==> src/rtl/sfx_sequencer_if.sv <==
// rtl/sfx_sequencer_if.sv - sound_t package and event/sound interface for sfx_sequencer (POWER_LOOP_EN adds power_end)
package sfx_pkg;
   typedef enum logic [2:0] {
      SOUND_NONE  = 3'd0,
      SOUND_CHOMP = 3'd1,
      SOUND_POWER = 3'd2,
      SOUND_DEATH = 3'd3,
      SOUND_START = 3'd4
   } sound_t;
endpackage

interface sfx_sequencer_if #(parameter int IDX_W = 16);
   import sfx_pkg::*;

   logic             ev_chomp;
   logic             ev_power;
   logic             ev_death;
   logic             ev_start;
   logic             mute;
`ifdef POWER_LOOP_EN
   logic             power_end;
`endif
   sound_t           sound_type;
   logic             clk_8KHZ;
   logic [IDX_W-1:0] sample_idx;
   logic             busy;
   logic             pending;

   // Game logic side: raises event pulses, watches the selection.
   modport master (
      output ev_chomp, output ev_power, output ev_death, output ev_start, output mute,
`ifdef POWER_LOOP_EN
      output power_end,
`endif
      input  sound_type, input clk_8KHZ, input sample_idx, input busy, input pending
   );

   // Sequencer side.
   modport slave (
      input  ev_chomp, input ev_power, input ev_death, input ev_start, input mute,
`ifdef POWER_LOOP_EN
      input  power_end,
`endif
      output sound_type, output clk_8KHZ, output sample_idx, output busy, output pending
   );
endinterface

==> src/rtl/sfx_sequencer.sv <==
// rtl/sfx_sequencer.sv - prioritised sound selection, 8 kHz sample strobe and index tracking (optional POWER_LOOP_EN)
module sfx_sequencer
   import sfx_pkg::*;
#(
   parameter int CLK_DIV   = 3125,
   parameter int CHOMP_LEN = 5736,
   parameter int POWER_LEN = 8000,
   parameter int DEATH_LEN = 12000,
   parameter int START_LEN = 33000,
   parameter int IDX_W     = 16
) (
   input logic          clk_25MHZ,
   input logic          rst_n,
   sfx_sequencer_if.slave bus
);

   localparam int DIV_W = (CLK_DIV > 1) ? $clog2(CLK_DIV) : 1;

   typedef enum logic {ST_IDLE, ST_PLAY} state_t;

   logic [DIV_W-1:0] r_div;
   logic             r_strobe;
   state_t           r_state;
   sound_t           r_sound;
   sound_t           r_pend;
   logic             r_pend_v;
   logic [IDX_W-1:0] r_idx;
   logic             r_busy;

   sound_t           w_ev;
   sound_t           w_pend_nxt;
   logic [IDX_W-1:0] w_last;
   logic             w_end;
   logic             w_loop;

   // Highest-priority event this cycle; the enum values are ordered by priority.
   always_comb begin
      w_ev = SOUND_NONE;
      if (bus.ev_start)      w_ev = SOUND_START;
      else if (bus.ev_death) w_ev = SOUND_DEATH;
      else if (bus.ev_power) w_ev = SOUND_POWER;
      else if (bus.ev_chomp) w_ev = SOUND_CHOMP;
   end

   // Index of the final sample of the playing sound.
   always_comb begin
      w_last = '0;
      case (r_sound)
         SOUND_CHOMP: w_last = IDX_W'(CHOMP_LEN - 1);
         SOUND_POWER: w_last = IDX_W'(POWER_LEN - 1);
         SOUND_DEATH: w_last = IDX_W'(DEATH_LEN - 1);
         SOUND_START: w_last = IDX_W'(START_LEN - 1);
         default:     w_last = '0;
      endcase
   end

   assign w_end = (r_state == ST_PLAY) && r_strobe && (r_idx == w_last);

   // A lower-priority event may take the slot when it outranks what is queued
   // (an empty slot holds SOUND_NONE, which everything outranks); DEATH never queues anything below itself.
   assign w_pend_nxt = ((w_ev != SOUND_NONE) && (w_ev < r_sound) &&
                        (r_sound != SOUND_DEATH) && (w_ev > r_pend)) ? w_ev : r_pend;

`ifdef POWER_LOOP_EN
   logic r_power_stop;

   // Sticky stop request for the power loop, dropped once POWER leaves or wraps.
   always_ff @(posedge clk_25MHZ) begin
      if (!rst_n)
         r_power_stop <= 1'b0;
      else if ((r_state == ST_PLAY) && (r_sound == SOUND_POWER) && !w_end)
         r_power_stop <= r_power_stop | bus.power_end;
      else
         r_power_stop <= 1'b0;
   end

   assign w_loop = (r_sound == SOUND_POWER) && !(r_power_stop || bus.power_end);
`else
   assign w_loop = 1'b0;
`endif

   // Free-running divider producing the one-cycle sample strobe.
   always_ff @(posedge clk_25MHZ) begin
      if (!rst_n) begin
         r_div    <= '0;
         r_strobe <= 1'b0;
      end else if (r_div == DIV_W'(CLK_DIV - 1)) begin
         r_div    <= '0;
         r_strobe <= 1'b1;
      end else begin
         r_div    <= r_div + DIV_W'(1);
         r_strobe <= 1'b0;
      end
   end

   // Sequencer: preemption/restart/queueing decided before end-of-sound handling.
   always_ff @(posedge clk_25MHZ) begin
      if (!rst_n) begin
         r_state  <= ST_IDLE;
         r_sound  <= SOUND_NONE;
         r_pend   <= SOUND_NONE;
         r_pend_v <= 1'b0;
         r_idx    <= '0;
         r_busy   <= 1'b0;
      end else begin
         case (r_state)
            ST_IDLE: begin
               if (w_ev != SOUND_NONE) begin
                  r_state <= ST_PLAY;
                  r_busy  <= 1'b1;
                  r_sound <= w_ev;
                  r_idx   <= '0;
               end
            end
            ST_PLAY: begin
               if (w_ev > r_sound) begin
                  r_sound <= w_ev;
                  r_idx   <= '0;
                  if (w_ev == SOUND_DEATH) begin
                     r_pend   <= SOUND_NONE;
                     r_pend_v <= 1'b0;
                  end
               end else if (w_ev == r_sound) begin
                  r_idx <= '0;
               end else if (w_end && w_loop) begin
                  r_idx    <= '0;
                  r_pend   <= w_pend_nxt;
                  r_pend_v <= (w_pend_nxt != SOUND_NONE);
               end else if (w_end && (w_pend_nxt != SOUND_NONE)) begin
                  r_sound  <= w_pend_nxt;
                  r_idx    <= '0;
                  r_pend   <= SOUND_NONE;
                  r_pend_v <= 1'b0;
               end else if (w_end) begin
                  r_state <= ST_IDLE;
                  r_busy  <= 1'b0;
                  r_sound <= SOUND_NONE;
                  r_idx   <= '0;
               end else begin
                  if (r_strobe) r_idx <= r_idx + IDX_W'(1);
                  r_pend   <= w_pend_nxt;
                  r_pend_v <= (w_pend_nxt != SOUND_NONE);
               end
            end
            default: r_state <= ST_IDLE;
         endcase
      end
   end

   assign bus.sound_type = bus.mute ? SOUND_NONE : r_sound;
   assign bus.clk_8KHZ   = r_strobe;
   assign bus.sample_idx = r_idx;
   assign bus.busy       = r_busy;
   assign bus.pending    = r_pend_v;

endmodule
==> src/flat_wrapper.sv <==
// flat-port wrapper written by rule: the top's interface ports become plain ports
module sfx_sequencer_flat import sfx_pkg::*;
#(
   parameter int CLK_DIV   = 3125,
   parameter int CHOMP_LEN = 5736,
   parameter int POWER_LEN = 8000,
   parameter int DEATH_LEN = 12000,
   parameter int START_LEN = 33000,
   parameter int IDX_W     = 16
)
  (clk_25MHZ, rst_n, bus_ev_chomp, bus_ev_power, bus_ev_death, bus_ev_start, bus_mute, bus_sound_type, bus_clk_8KHZ, bus_sample_idx, bus_busy, bus_pending);
  sfx_sequencer_if #(.IDX_W(IDX_W)) bus_i ();
  input logic clk_25MHZ;
  input logic rst_n;
  input wire logic [$bits(bus_i.ev_chomp)-1:0] bus_ev_chomp;
  input wire logic [$bits(bus_i.ev_power)-1:0] bus_ev_power;
  input wire logic [$bits(bus_i.ev_death)-1:0] bus_ev_death;
  input wire logic [$bits(bus_i.ev_start)-1:0] bus_ev_start;
  input wire logic [$bits(bus_i.mute)-1:0] bus_mute;
  output wire logic [$bits(bus_i.sound_type)-1:0] bus_sound_type;
  output wire logic [$bits(bus_i.clk_8KHZ)-1:0] bus_clk_8KHZ;
  output wire logic [$bits(bus_i.sample_idx)-1:0] bus_sample_idx;
  output wire logic [$bits(bus_i.busy)-1:0] bus_busy;
  output wire logic [$bits(bus_i.pending)-1:0] bus_pending;
  assign bus_i.ev_chomp = bus_ev_chomp;
  assign bus_i.ev_power = bus_ev_power;
  assign bus_i.ev_death = bus_ev_death;
  assign bus_i.ev_start = bus_ev_start;
  assign bus_i.mute = bus_mute;
  assign bus_sound_type = bus_i.sound_type;
  assign bus_clk_8KHZ = bus_i.clk_8KHZ;
  assign bus_sample_idx = bus_i.sample_idx;
  assign bus_busy = bus_i.busy;
  assign bus_pending = bus_i.pending;
  sfx_sequencer #(.CLK_DIV(CLK_DIV), .CHOMP_LEN(CHOMP_LEN), .POWER_LEN(POWER_LEN), .DEATH_LEN(DEATH_LEN), .START_LEN(START_LEN), .IDX_W(IDX_W)) u_core (.clk_25MHZ(clk_25MHZ), .rst_n(rst_n), .bus(bus_i));
endmodule
==> config.mk <==
export PLATFORM = asap7
export DESIGN_NAME = sfx_sequencer_flat
export DESIGN_NICKNAME = d
export VERILOG_FILES = /design/src/rtl/sfx_sequencer_if.sv /design/src/rtl/sfx_sequencer.sv /design/src/flat_wrapper.sv
export SDC_FILE = /design/constraint.sdc
export NUM_CORES = 1
export LEC_CHECK = 0
export BUFFER_PORTS_ARGS = -buffer_cell BUFx3_ASAP7_75t_R
export CAP_MARGIN = 20
export CORE_ASPECT_RATIO = 2
export CORE_MARGIN = 3
export CORE_UTILIZATION = 40
export CORNER = WC
export DETAILED_ROUTE_END_ITERATION = 8
export GPL_TIMING_DRIVEN = 0
export SLEW_MARGIN = 20
export SYNTH_ARGS = -nofsm -noshare
export SYNTH_HDL_FRONTEND = slang
export SYNTH_SLANG_ARGS = --single-unit
==> constraint.sdc <==
# times in ps, capacitances in fF
create_clock -name clk_25MHZ -period 520 [get_ports clk_25MHZ]
set_input_delay 26 -clock clk_25MHZ [delete_from_list [all_inputs] [get_ports clk_25MHZ]]
set_output_delay 26 -clock clk_25MHZ [all_outputs]
set_load 1 [all_outputs]
Word-level counts from Yosys, hierarchy flattened
Index checks and enable logic that the tools add are counted.
- word-level logic and storage cells: 91
- register bits after elaboration: 38
- input port bits: 7
- output and inout bits: 22
- muxes and demuxes: 43
- reduce and logical (&&, ||, !) cells: 13
- magnitude comparators: 3
- add/subtract/negate cells: 2
- bitwise gates (word level): 2
- equal/unequal tests: 20
- operators with widths (kind ; count):
    two-way mux 16 bit ; 6
    case mux 16 bit (4 select lines) ; 1
    two-way mux 3 bit ; 15
    case mux 16 bit (2 select lines) ; 1
    two-way mux 1 bit ; 17
    adder 16 x 1 -> 16 bit (second input constant) ; 1
    equality test 16 bit ; 1
    adder 12 x 1 -> 12 bit (second input constant) ; 1
    equality test 12 bit (second input constant) ; 1
    != test 2 bit (second input constant) ; 5
    equality test 3 x 2 -> 1 bit (second input constant) ; 3
    > comparator 3 bit ; 2
    logical AND 1 bit ; 6
    != test 3 bit (second input constant) ; 2
    != test 6 x 5 -> 1 bit (second input constant) ; 1
    case mux 3 bit (2 select lines) ; 1
    nonzero test 3 bit ; 2
    AND reduction 5 bit ; 1
    != test 2 x 1 -> 1 bit (second input constant) ; 2
    != test 4 bit (second input constant) ; 1
    case mux 1 bit (2 select lines) ; 2
    AND reduction 4 bit ; 1
    equality test 3 x 1 -> 1 bit (second input constant) ; 1
    equality test 3 bit ; 1
    7 further kinds ; 8

Logic depth before layout (Yosys ltp)
Gate-level depths: netlist of the first run.
- depth after elaboration: 15
- depth in mapped cells: 12

Worst setup path before layout of the first run
OpenSTA, ideal clock, no wires.
- kind: register -> register
- from: register u_core.r_sound[0]
- to: register u_core.r_idx[2] (netlist: u_core.bus.sample_idx[2])
- setup slack: -59.9 ps
- data required time: 512.1 ps
- data arrival time: 572.0 ps
- clock period less this slack: 579.9 ps
- stages on the path, launching flop included: 12
- cells stage by stage: DFFHQNx1 > BUFx6f > NAND2x2 > XNOR2x2 > AO221x1 > OR5x1 > BUFx6f > OR3x1 > AO22x2 > BUFx6f > OA211x2 > BUFx6f
- word-level cells in the longest chain between the ends: 11
- elaborated cells between the ends (all ways): 24
- those cells by class: order compare (2); eq/ne (8); mux (7); reduce/logical (7)
- ends and longest elaborated chain (what ; RTL line ; RTL):
    start: declaration ; sfx_sequencer.sv:24 ; sound_t r_sound;
    start signal: assignment ; sfx_sequencer.sv:111 ; r_sound <= w_ev;
    start signal: assignment ; sfx_sequencer.sv:117 ; r_sound <= w_ev;
    start signal: assignment ; sfx_sequencer.sv:130 ; r_sound <= w_pend_nxt;
    branches (longest 11 deep; another with case mux 16 bit (4 select lines)) ; n/a ;
    end signal: assignment ; sfx_sequencer.sv:140 ; if (r_strobe) r_idx <= r_idx + IDX_W'(1);
    end: declaration ; sfx_sequencer.sv:27 ; logic [IDX_W-1:0] r_idx;
Parallel ways; which one is timed is not known.
A chain may end at the register's enable or synchronous reset.

Worst setup path after layout of the first run
- from: register u_core.r_sound[1]
- to: register u_core.r_pend_v (netlist: u_core.bus.pending)
- word-level cells in the longest chain between the ends: 10
- elaborated cells between the ends (all ways): 25
- those cells by class: order compare (2); eq/ne (10); mux (6); reduce/logical (7)
- ends and longest elaborated chain (what ; RTL line ; RTL):
    < comparator 3 bit ; sfx_sequencer.sv:61 ; assign w_pend_nxt = ((w_ev != SOUND_NONE) && (w_ev < r_sound) &&
    logical AND 1 bit (2 in a row) ; sfx_sequencer.sv:61 ;
    logical AND 1 bit ; sfx_sequencer.sv:62 ; (r_sound != SOUND_DEATH) && (w_ev > r_pend)) ? w_ev : r_pend;
    two-way mux 3 bit ; sfx_sequencer.sv:62 ;
    nonzero test 3 bit ; n/a ;
    two-way mux 1 bit / logical AND 1 bit (equally long branches) ; sfx_sequencer.sv:134, sfx_sequencer.sv:129 ;
    two-way mux 1 bit ; sfx_sequencer.sv:129 ; end else if (w_end && (w_pend_nxt != SOUND_NONE)) begin
    two-way mux 1 bit ; sfx_sequencer.sv:123 ; end else if (w_ev == r_sound) begin
    two-way mux 1 bit ; sfx_sequencer.sv:116 ; if (w_ev > r_sound) begin
    end signal: assignment ; sfx_sequencer.sv:128 ; r_pend_v <= (w_pend_nxt != SOUND_NONE);
    end signal: assignment ; sfx_sequencer.sv:142 ; r_pend_v <= (w_pend_nxt != SOUND_NONE);
    end: declaration ; sfx_sequencer.sv:26 ; logic r_pend_v;
Several ways; a longest one is shown, not always the timed one. The select of a mux whose other input is x is not followed.

==> qor.txt, run 1 <==
Clock Latency Late Sink: 83 ps
largest net degree at the start of global routing: 13
Iteration-0 DRC Markers: 86
Clock Tree Buf Depth: 2
Post-synth ARST share: 0%
Worst path top cell family by delay: simple AND/OR/NAND/NOR gates
first-pass GRT wire length: 1630 um
H-Tree Depth: 2
RSZ-0062 raised after global routing: yes
top cells by area, synth: DFFHQNx1, AND3x1, OR3x1
Final period util: 107%
row cnt: 53
Setup crit start kind: register
initial core utilization: 41.2%
Worst Setup End Kind: register
peak supply drop: 1.40 mV
skew final: 5.93 ps
post-synthesis cell type count: 36
clk slew on worst S/H paths: 39 ps
CP Class: reg2reg
Most common cell on crit path: OR5x1
Post-Route WL: 1080 um
M4 WL: 52 um
DR vias/cell: 6.41
Net Count, Synth: 362
area occupied by multi-input gates: 27.3 um2
PD cells: 3980 nW/um2
post-route setup TNS: -641 ps
Hold Fails Final Rpt: 0
Num CTS Buffers: 5
failing checks: negative setup slack
measured slew at the worst slew-check pin: 113 ps
crit-path max cell delay: 117 ps
Flop pwr share: 34.3%
Worst path slowest cell: DFFHQNx1
M2 WL: 325 um
vias in the first global route: 3243
utilization after layout: 50.5%
Net Sw Frac: 30.3%
HP Class: in2reg
GP Congestion: 0.566
CTS tree: built
Root Driver: BUFx4
WP buf/inv: 1
DP HPWL: 845 um
gr ovfl total: 0
Synth area leader: DFFHQNx1
Die X-Extent: 13.3 um
share of layout cells above drive strength 1: 44.4%
Synth warnings: 1
syn_area_per_cell: 0.120 um2
Clk network pwr share: 30.0%
Post-layout nets: 423
ANT nets after route: 0
Synth Flop Type: DFFHQNx1
Max Transition Viols Final: 0
post-route worst setup slack: -35.7 ps
CP arrival: 638 ps
Slew HR: 64.6%
FF/Latch Area: 11.1 um2
MaxCap Viol Count: 0
die area: 274 um2
Logic pwr share: 35.7%
antenna cells: 0
# setup viols final: 25
top-area cell type share of the netlist area: 25.9%
status: finished, violations left
total core area: 104 um2
Critical Path Fanout Max: 5
leakage: 716 nW
Seq/Total Area, Yosys: 25.9%
drt first pass iters: 4
Gate Count Post-Synth: 355
Internal Power: 0.000144 W
Fmax: 1800 MHz
post-DR wirelength/cell: 2.06 um
routed wl M3: 669 um
via count: 3354
GRT Total Usage: 4.59%
fillers: 590
worst path required time: 602 ps
# IOs: 29
fin crit period: 556 ps
synthesis-stage register bit count: 38
# DRC: 0
DIE HEIGHT: 20.6 um
critical path, cell by cell: XOR2x2, AND2x2, XNOR2x2, OR5x1, BUFx6f, OR5x1, OA211x2, AO21x1
cell area after synthesis: 42.7 um2
Place WS: -90.2 ps
CTS Sinks: 38
Synth-to-Final Area Change: 22.5%
P_sw: 0.0000631 W
# port buffers: 25
[worst reg2reg max path: cells and delay by family, from the launching register on]
kind                      cells  stage delay [ps]
DFF                           1              117
AOI/OAI and AO/OA             2               91
buffers and inverters         1               37
and+or+nand+nor               3              188
xor gates and xnor gates      2              123
[power by group through the flow]
stage	sequential, W	clock (W)	combinational (W)
2_1_floorplan	0.0000741	0	0.0000526
3_3_place_gp	0.0000744	0	0.0000619
3_5_place_dp	0.0000744	0	0.0000621
4_1_cts	0.0000716	0.0000638	0.0000675
5_1_grt	0.0000715	0.0000654	0.0000770
6_report	0.0000715	0.0000624	0.0000743
[worst paths after layout]
check / from / to / slack, ps / cells past startpoint
max: u_core.r_sound[1] / u_core.bus.pending / -36 / 8
min: rst_n / u_core.r_state / 18 / 2
max reg2reg: u_core.r_sound[1] / u_core.bus.pending / -36 / 8
min reg2reg: u_core.r_div[8] / u_core.r_div[8] / 102 / 2
[sequential cells by signal (all words and copies together), names as in the netlist]
name	cells
u_core.bus.pending	1
u_core.r_div	12
u_core.r_state	1
u_core.bus.clk_8KHZ	1
u_core.r_pend	3
u_core.r_sound	3
u_core.bus.busy	1
u_core.bus.sample_idx	16
[cell type report]
class	count	share of cell area (%)
Inverter	34	2.98
Tap cell	106	5.91
Clock buffer	8	2.43
Timing Repair Buffer	68	11.2
Buffer	20	4.13
Sequential cell	38	21.2
Multi-Input combinational cell	249	52.2
[per-stage QoR]
step / std cells / cell area (um2) / total power [W] / hold WS, ps
CTS: 499 / 50.0 / 0.000203 / 11.6
global placement: 486 / 48.3 / 0.000136 / 102
floorplan: 355 / 43.0 / 0.000127 / 62.0
detailed placement: 486 / 48.3 / 0.000137 / 102
global route: 523 / 52.3 / 0.000214 / 13.9
finish: 523 / 52.3 / 0.000208 / 17.9
[cells by family after synthesis]
logic type,share of synthesized area [%]
xor gates and xnor gates,2.63
DFF,25.9
and+or+nand+nor,31.6
buffers and inverters,11.4
AOI/OAI and AO/OA,28.4
[cell usage in the layout (no fill, tap or decap), drive strengths merged]
cell / n
NAND2: 20
XOR2: 2
OAI22: 1
AND3: 28
XNOR2: 5
OA21: 6
DFFHQN: 38
AOI211: 2
NOR3: 4
AND5: 3
OR2: 18
OR5: 5
OAI21: 18
BUF: 96
AOI22: 4
AO211: 3
AO32: 6
AO21: 19
AND4: 4
OA211: 19
NAND3: 1
OR4: 7
OA31: 5
AND2: 16
NOR2: 11
INV: 34
AO22: 2
AO221: 6
AO31: 3
AOI21: 3
OR3: 28
[Yosys cell counts (all sizes together), types with 4 or more instances]
cell type,number
INV,34
AND3,28
NOR3,4
AND2,16
AO32,6
OR5,5
NAND2,20
NOR2,11
AND4,4
OA31,5
AOI22,4
OR4,7
OA21,6
AO21,19
DFFHQN,38
OR2,18
OA211,19
BUF,35
OAI21,18
XNOR2,5
OR3,28
AO221,6
[routing by layer]
metal | vias to the layer above | GRT usage [%] | part of all wire (%)
M2 | 1826 | 6.90 | 30
M5 | 0 | 1.27 | 3.0
M4 | 34 | 1.21 | 4.8
M3 | 109 | 12.2 | 62
M1 | 1385 | - | -
M7 | - | 0 | 0
M6 | 0 | 0 | 0
[timing repair]
| item | 4_1_cts | 5_1_grt |
|---|---|---|
| setup buffers | 16 | 26 |
| hold endpoints to repair | 1 | 0 |
| pin swaps | 26 | 33 |
| gates resized for setup | 18 | 13 |
| setup endpoints to repair | 23 | 26 |
| cloned | 0 | 1 |
| hold buffers | 1 | 0 |
No activity file was read; power rests on OpenSTA's default activity.
==> inputs of run 2 (changes only) <==
--- a/config.mk
+++ b/config.mk
@@ -13,6 +13,7 @@
 export CORNER = WC
 export DETAILED_ROUTE_END_ITERATION = 8
 export GPL_TIMING_DRIVEN = 0
+export RECOVER_POWER = 25
 export SLEW_MARGIN = 20
 export SYNTH_ARGS = -nofsm -noshare
 export SYNTH_HDL_FRONTEND = slang
==> qor.txt, run 2 (synthesis gave the netlist of run 1 again) <==
Root Driver: BUFx4
commonest cells after routing, fill and taps aside: BUFx2, DFFHQNx1, BUFx3
Final period util: 107% (+0.26 points)
Post-Route WL: 1080 um (about the same)
Clock Tree Buf Depth: 2 (unchanged)
# setup viols final: 25 (unchanged)
DR top layer: M5
antenna cells: 0 (unchanged)
Worst Setup End Kind: register
Hold Fails Final Rpt: 0 (unchanged)
skew final: 5.87 ps (-0.0587 ps)
GP Congestion: 0.566 (unchanged)
fin crit period: 557 ps (+1.37 ps)
CTS Sinks: 38 (unchanged)
Iteration-0 DRC Markers: 84 (-2.3%)
Critical Path Fanout Max: 5 (unchanged)
vias in the first global route: 3243 (unchanged)
CP Class: reg2reg
# IOs: 29 (unchanged)
leakage: 710 nW (-0.86%)
largest net degree at the start of global routing: 13 (unchanged)
post-route worst setup slack: -37.1 ps (-1.37 ps)
commonest non-fill, non-tap cell in the layout: BUFx2
CP arrival: 639 ps (about the same)
MaxCap Viol Count: 0 (unchanged)
CTS tree: built
Num CTS Buffers: 5 (unchanged)
Place WS: -90.2 ps (unchanged)
GRT Total Usage: 4.59% (unchanged)
Clock Latency Late Sink: 83 ps (about the same)
routed wl M3: 670 um (+0.15%)
die area: 274 um2 (unchanged)
measured slew at the worst slew-check pin: 114 ps (+0.443 ps)
final cell count without fillers: 523 (unchanged)
# DRC: 0 (unchanged)
via count: 3360 (+0.18%)
first-pass GRT wire length: 1630 um (unchanged)
# port buffers: 25 (unchanged)
HP Class: in2reg
Fmax: 1800 MHz (-0.25%)
row cnt: 53 (unchanged)
peak supply drop: 1.40 mV (about the same)
Max Transition Viols Final: 0 (unchanged)
status: finished, violations left
share of layout cells above drive strength 1: 44.4% (unchanged)
ANT nets after route: 0 (unchanged)
worst path required time: 602 ps (about the same)
Die X-Extent: 13.3 um (unchanged)
M2 WL: 324 um (-0.31%)
max reg flops: 16 (unchanged)
Synth-to-Final Area Change: 22.3%
Setup crit start kind: register
DR vias/cell: 6.42 (+0.18%)
PD cells: 3980 nW/um2 (+0.12%)
clk slew on worst S/H paths: 39 ps (about the same)
DIE HEIGHT: 20.6 um (unchanged)
initial core utilization: 41.2% (unchanged)
Placed Instances: 486 (unchanged)
post-DR wirelength/cell: 2.06 um (about the same)
drt first pass iters: 4 (unchanged)
H-Tree Depth: 2 (unchanged)
Post-layout nets: 423 (unchanged)
RSZ-0062 raised after global routing: yes
DP HPWL: 845 um (unchanged)
Pwr Total: 0.000208 W (about the same)
failing checks: negative setup slack
Slew HR: 64.5% (-0.14 points)
M4 WL: 52 um (unchanged)
gr ovfl total: 0 (unchanged)
total core area: 104 um2 (unchanged)
==> run 2: changes by cell type in the layout (fill, tap and decap cells not counted) <==
cell and change:
BUFx3 -6, BUFx2 +6
==> run 2: report_power, final <==
group / switching (W) / internal (W)
clock: 0.0000246 / 0.0000377
combinational: 0.0000368 / 0.0000368
sequential: 0.00000158 / 0.0000698
total: 0.0000631 / 0.000144
==> run 2: what timing repair did <==
item	in CTS	in global routing
setup buffers	16	26
endpoints found under the setup margin	23	26
endpoints found under the hold margin	1	0
hold buffers	1	0
pin swaps	26	33
cloned	0	1
gates resized for setup	18	13
==> run 2: metal layers <==
| metal | vias up | global-route usage, % |
|---|---|---|
| M7 | - | 0 |
| M5 | 0 | 1.27 |
| M2 | 1835 | 6.90 |
| M6 | 0 | 0 |
| M4 | 34 | 1.21 |
| M1 | 1385 | - |
| M3 | 106 | 12.2 |
==> run 2: cell type report <==
type                            count  area (um2)
Fill cell                         591        51.3
Tap cell                          106        3.09
Inverter                           34        1.56
Timing Repair Buffer               68        5.76
Multi-Input combinational cell    249        27.3
Sequential cell                    38        11.1
Buffer                             20        2.16
Clock buffer                        8        1.27
==> run 2: worst max-delay path, stage by stage, from the launching register on <==
cell      delay [ps]
DFFHQNx1         117
XOR2x2            67
AND2x2            31
XNOR2x2           55
OR5x1             85
BUFx6f            37
OR5x1             72
OA211x2           57
AO21x1            35
==> run 2: path summary, 6_finish.rpt <==
path	start	to	slack (ps)	cells after the start
max reg2reg	u_core.r_sound[1]	u_core.bus.pending	-37	8
min	rst_n	u_core.r_state	18	2
min reg2reg	u_core.r_div[8]	u_core.r_div[8]	103	2
max	u_core.r_sound[1]	u_core.bus.pending	-37	8
==> run 2: stage by stage <==
step	TNS [ps]	utilization (%)	area [um2]	hold slack, ps
global route	-964	50.4	52.2	13.9
global placement	-1375	46.6	48.3	102
finish	-642	50.4	52.2	18.1
detailed placement	-1363	46.6	48.3	102
floorplan	-429	-	43.0	62.0
CTS	-950	48.3	50.0	11.6
==> inputs of run 3 (changes only) <==
--- a/config.mk
+++ b/config.mk
@@ -5,6 +5,7 @@
 export SDC_FILE = /design/constraint.sdc
 export NUM_CORES = 1
 export LEC_CHECK = 0
+export ABC_AREA = 1
 export BUFFER_PORTS_ARGS = -buffer_cell BUFx3_ASAP7_75t_R
 export CAP_MARGIN = 20
 export CORE_ASPECT_RATIO = 2
==> constraint.sdc (replaced) <==
# times in ps, capacitances in fF
create_clock -name clk_25MHZ -period 560 [get_ports clk_25MHZ]
set_input_delay 28 -clock clk_25MHZ [delete_from_list [all_inputs] [get_ports clk_25MHZ]]
set_output_delay 28 -clock clk_25MHZ [all_outputs]
set_load 1 [all_outputs]
==> qor.txt, run 3 <==
M4 WL: 50 um (-3.8%)
DP HPWL: 879 um (+4.0%)
row cnt: 55 (+3.8%)
drt first pass iters: 4 (unchanged)
top cells by count, synth: NAND2x1, INVx1, NOR2x1
RSZ-0062 raised after global routing: yes
Synth warnings: 1 (unchanged)
ANT nets after route: 0 (unchanged)
Place WS: -82.8 ps (+7.35 ps)
post-DR wirelength/cell: 1.82 um (-12%)
Seq/Total Area, Yosys: 23.9% (-2.1 points)
Flop pwr share: 29.6% (-4.8 points)
CTS Sinks: 38 (unchanged)
HP Class: in2reg
commonest cells after routing, fill and taps aside: INVx1, NOR2x1, NAND2x1
Clk network pwr share: 16.7% (-13 points)
die area: 289 um2 (+5.4%)
Num CTS Buffers: 5 (unchanged)
DIE HEIGHT: 21.2 um (+3.0%)
top cells by area, synth: DFFHQNx1, NAND2x1, NOR2x1
vias in the first global route: 3235 (-0.25%)
CTS tree: built
MaxCap Viol Count: 0 (unchanged)
worst r2r path cells: 15 (+7)
max reg flops: 16 (unchanged)
Clock Tree Buf Depth: 2 (unchanged)
measured slew at the worst slew-check pin: 131 ps (+17.0 ps)
Critical Path Fanout Max: 10 (+5)
clk slew on worst S/H paths: 39 ps (about the same)
Synth area leader: DFFHQNx1
post-synthesis cell type count: 33 (-8.3%)
Final period util: 101% (-6.3 points)
leakage: 730 nW (+2.9%)
Post-Route WL: 1070 um (-0.37%)
Root Driver: BUFx4
# port buffers: 27 (+8.0%)
Die X-Extent: 13.6 um (+2.3%)
PD cells: 4130 nW/um2 (+3.6%)
R2R Path Start: u_core.r_sound[2]
failing checks: negative setup slack
# DRC: 0 (unchanged)
antenna cells: 0 (unchanged)
CP arrival: 625 ps (-15 ps)
top-area cell type share of the netlist area: 23.9% (-2.1 points)
syn_area_per_cell: 0.113 um2 (-5.8%)
crit path to: u_core.bus.sample_idx[7]
Gate Count Post-Synth: 410 (+15%)
Iteration-0 DRC Markers: 36 (-57%)
Logic pwr share: 53.7% (+18 points)
DR vias/cell: 5.77 (-10%)
GRT Total Usage: 4.55% (-0.043 points)
Clock Latency Late Sink: 84 ps (about the same)
most frequent cell after synthesis: NAND2x1
initial core utilization: 41.4% (+0.12 points)
gr ovfl total: 0 (unchanged)
GP Congestion: 0.550 (-2.8%)
Hold Fails Final Rpt: 0 (unchanged)
first-pass GRT wire length: 1650 um (+1.5%)
post-route worst setup slack: -4.63 ps (+32.4 ps)
largest net degree at the start of global routing: 14 (+1)
H-Tree Depth: 2 (unchanged)
skew final: 7.01 ps (+1.14 ps)
post-route setup TNS: -38.4 ps (+603 ps)
Max Transition Viols Final: 0 (unchanged)
Worst Setup SP: u_core.r_sound[2]
Post-synth ARST share: 0% (unchanged)
Net Count, Synth: 417 (+15%)
worst flop-to-flop path endpoint: u_core.bus.sample_idx[7]
M2 WL: 304 um (-6.2%)
via count: 3410 (+1.5%)
Worst Hold Path Cells: 4 (+2)
total core area: 112 um2 (+8.4%)
synthesis-stage register bit count: 38 (unchanged)
Synth-to-Final Area Change: 22.2% (about the same)
routed wl M3: 695 um (+3.7%)
worst path required time: 620 ps (+18 ps)
# setup viols final: 16 (-36%)
commonest non-fill, non-tap cell in the layout: INVx1
CP Class: reg2reg
cell area after synthesis: 46.4 um2 (+8.7%)
share of layout cells above drive strength 1: 31.0% (-13 points)
Synth Flop Type: DFFHQNx1
fin crit period: 565 ps (+7.57 ps)
# IOs: 29 (unchanged)
Post-layout nets: 487 (+15%)
Pwr Total: 0.000234 W (+13%)
status: finished, violations left
P_sw: 0.0000970 W (+54%)
Net Sw Frac: 41.4% (+11 points)
peak supply drop: 1.38 mV (-0.97%)
Fmax: 1770 MHz (-1.3%)
utilization after layout: 50.6% (+0.14 points)
reg-to-reg slack, setup: -5 ps (+32 ps)
Internal Power: 0.000136 W (-5.4%)
Setup crit start kind: register
Worst Setup End Kind: register
Slew HR: 59.2% (-5.3 points)
Fin Hold WS: 9.96 ps (-8.11 ps)
## run 3: cell count changes after synthesis, moves of 7 or more
cell,change
BUFx2,-15
OA211x2,-18
XOR2x2,+12
INVx1,+26
OR3x1,-19
OR4x1,-7
NOR2x1,+43
OR2x2,-17
NAND3x1,+18
AOI21x1,+30
NAND2x1,+45
## run 3: final cells by class
cell class	instances	area (um2)
Fill cell	651	55.5
Multi-Input combinational cell	294	31.5
Sequential cell	38	11.1
Timing Repair Buffer	63	5.41
Tap cell	110	3.21
Inverter	64	3.11
Buffer	14	1.72
Clock buffer	5	0.510
Clock inverter	3	0.248
## run 3: critical path, cell delays in order (launching register included)
cell and delay [ps]:
DFFHQNx1 85, BUFx6f 39, INVx3 17, AND3x4 42, NOR2x2 31, NAND2x2 27, XOR2x2 48, NOR2x1 19
NAND2x1 19, OAI21x1 38, NOR2x2 32, AOI21x1 24, BUFx6f 39, BUFx12f 35, NAND3x1 18, AOI21x1 19
## run 3: worst min path at each step
| stage | start | end | slack [ps] |
|---|---|---|---|
| after global placement | rst_n | u_core.bus.clk_8KHZ | 66 |
| final | rst_n | u_core.bus.busy | 10 |
| after CTS | rst_n | u_core.bus.busy | 8 |
| after detailed placement | rst_n | u_core.bus.clk_8KHZ | 66 |
| after floorplan | rst_n | u_core.bus.clk_8KHZ | 32 |
| after global routing | rst_n | u_core.bus.busy | 9 |
## run 3: metrics by stage
| stage | instances | instance area [um2] |
|---|---|---|
| global route | 591 | 56.8 |
| floorplan | 410 | 46.8 |
| finish | 591 | 56.8 |
| global placement | 547 | 52.4 |
| CTS | 581 | 55.9 |
| detailed placement | 547 | 52.4 |
## run 3: power by group through the flow
stage / logic (W) / clock network [W] / registers [W]
final: 0.000126 / 0.0000391 / 0.0000693
after CTS: 0.000122 / 0.0000400 / 0.0000694
after floorplan: 0.0000925 / 0 / 0.0000718
after detailed placement: 0.000107 / 0 / 0.0000721
after global routing: 0.000131 / 0.0000417 / 0.0000695
after global placement: 0.000107 / 0 / 0.0000720
## run 3: repair_timing
item / 4_1_cts / 5_1_grt
hold endpoints to repair: 4 / 0
setup buffers: 23 / 10
setup endpoints to repair: 19 / 25
hold buffers: 2 / 0
resized for setup: 16 / 5
cloned: 1 / 0
pin swaps: 12 / 18
## run 3: metal layers
metal  global-route usage [%]  part of all wire, %  vias to the layer above
M1                          -                    -                     1445
M2                       6.56                   28                     1867
M3                       12.4                   65                       74
M4                       1.38                  4.7                       24
M5                       1.01                  2.1                        0
M6                          0                    0                        0
M7                          0                    0                        -
## run 3: logic make-up after synthesis
| logic type | Yosys count | share of synthesized area (%) |
|---|---|---|
| AOI/OAI and AO/OA | 82 | 19.9 |
| xor gates and xnor gates | 15 | 5.18 |
| buffers and inverters | 78 | 9.86 |
| DFF | 38 | 23.9 |
| and+or+nand+nor | 197 | 41.2 |
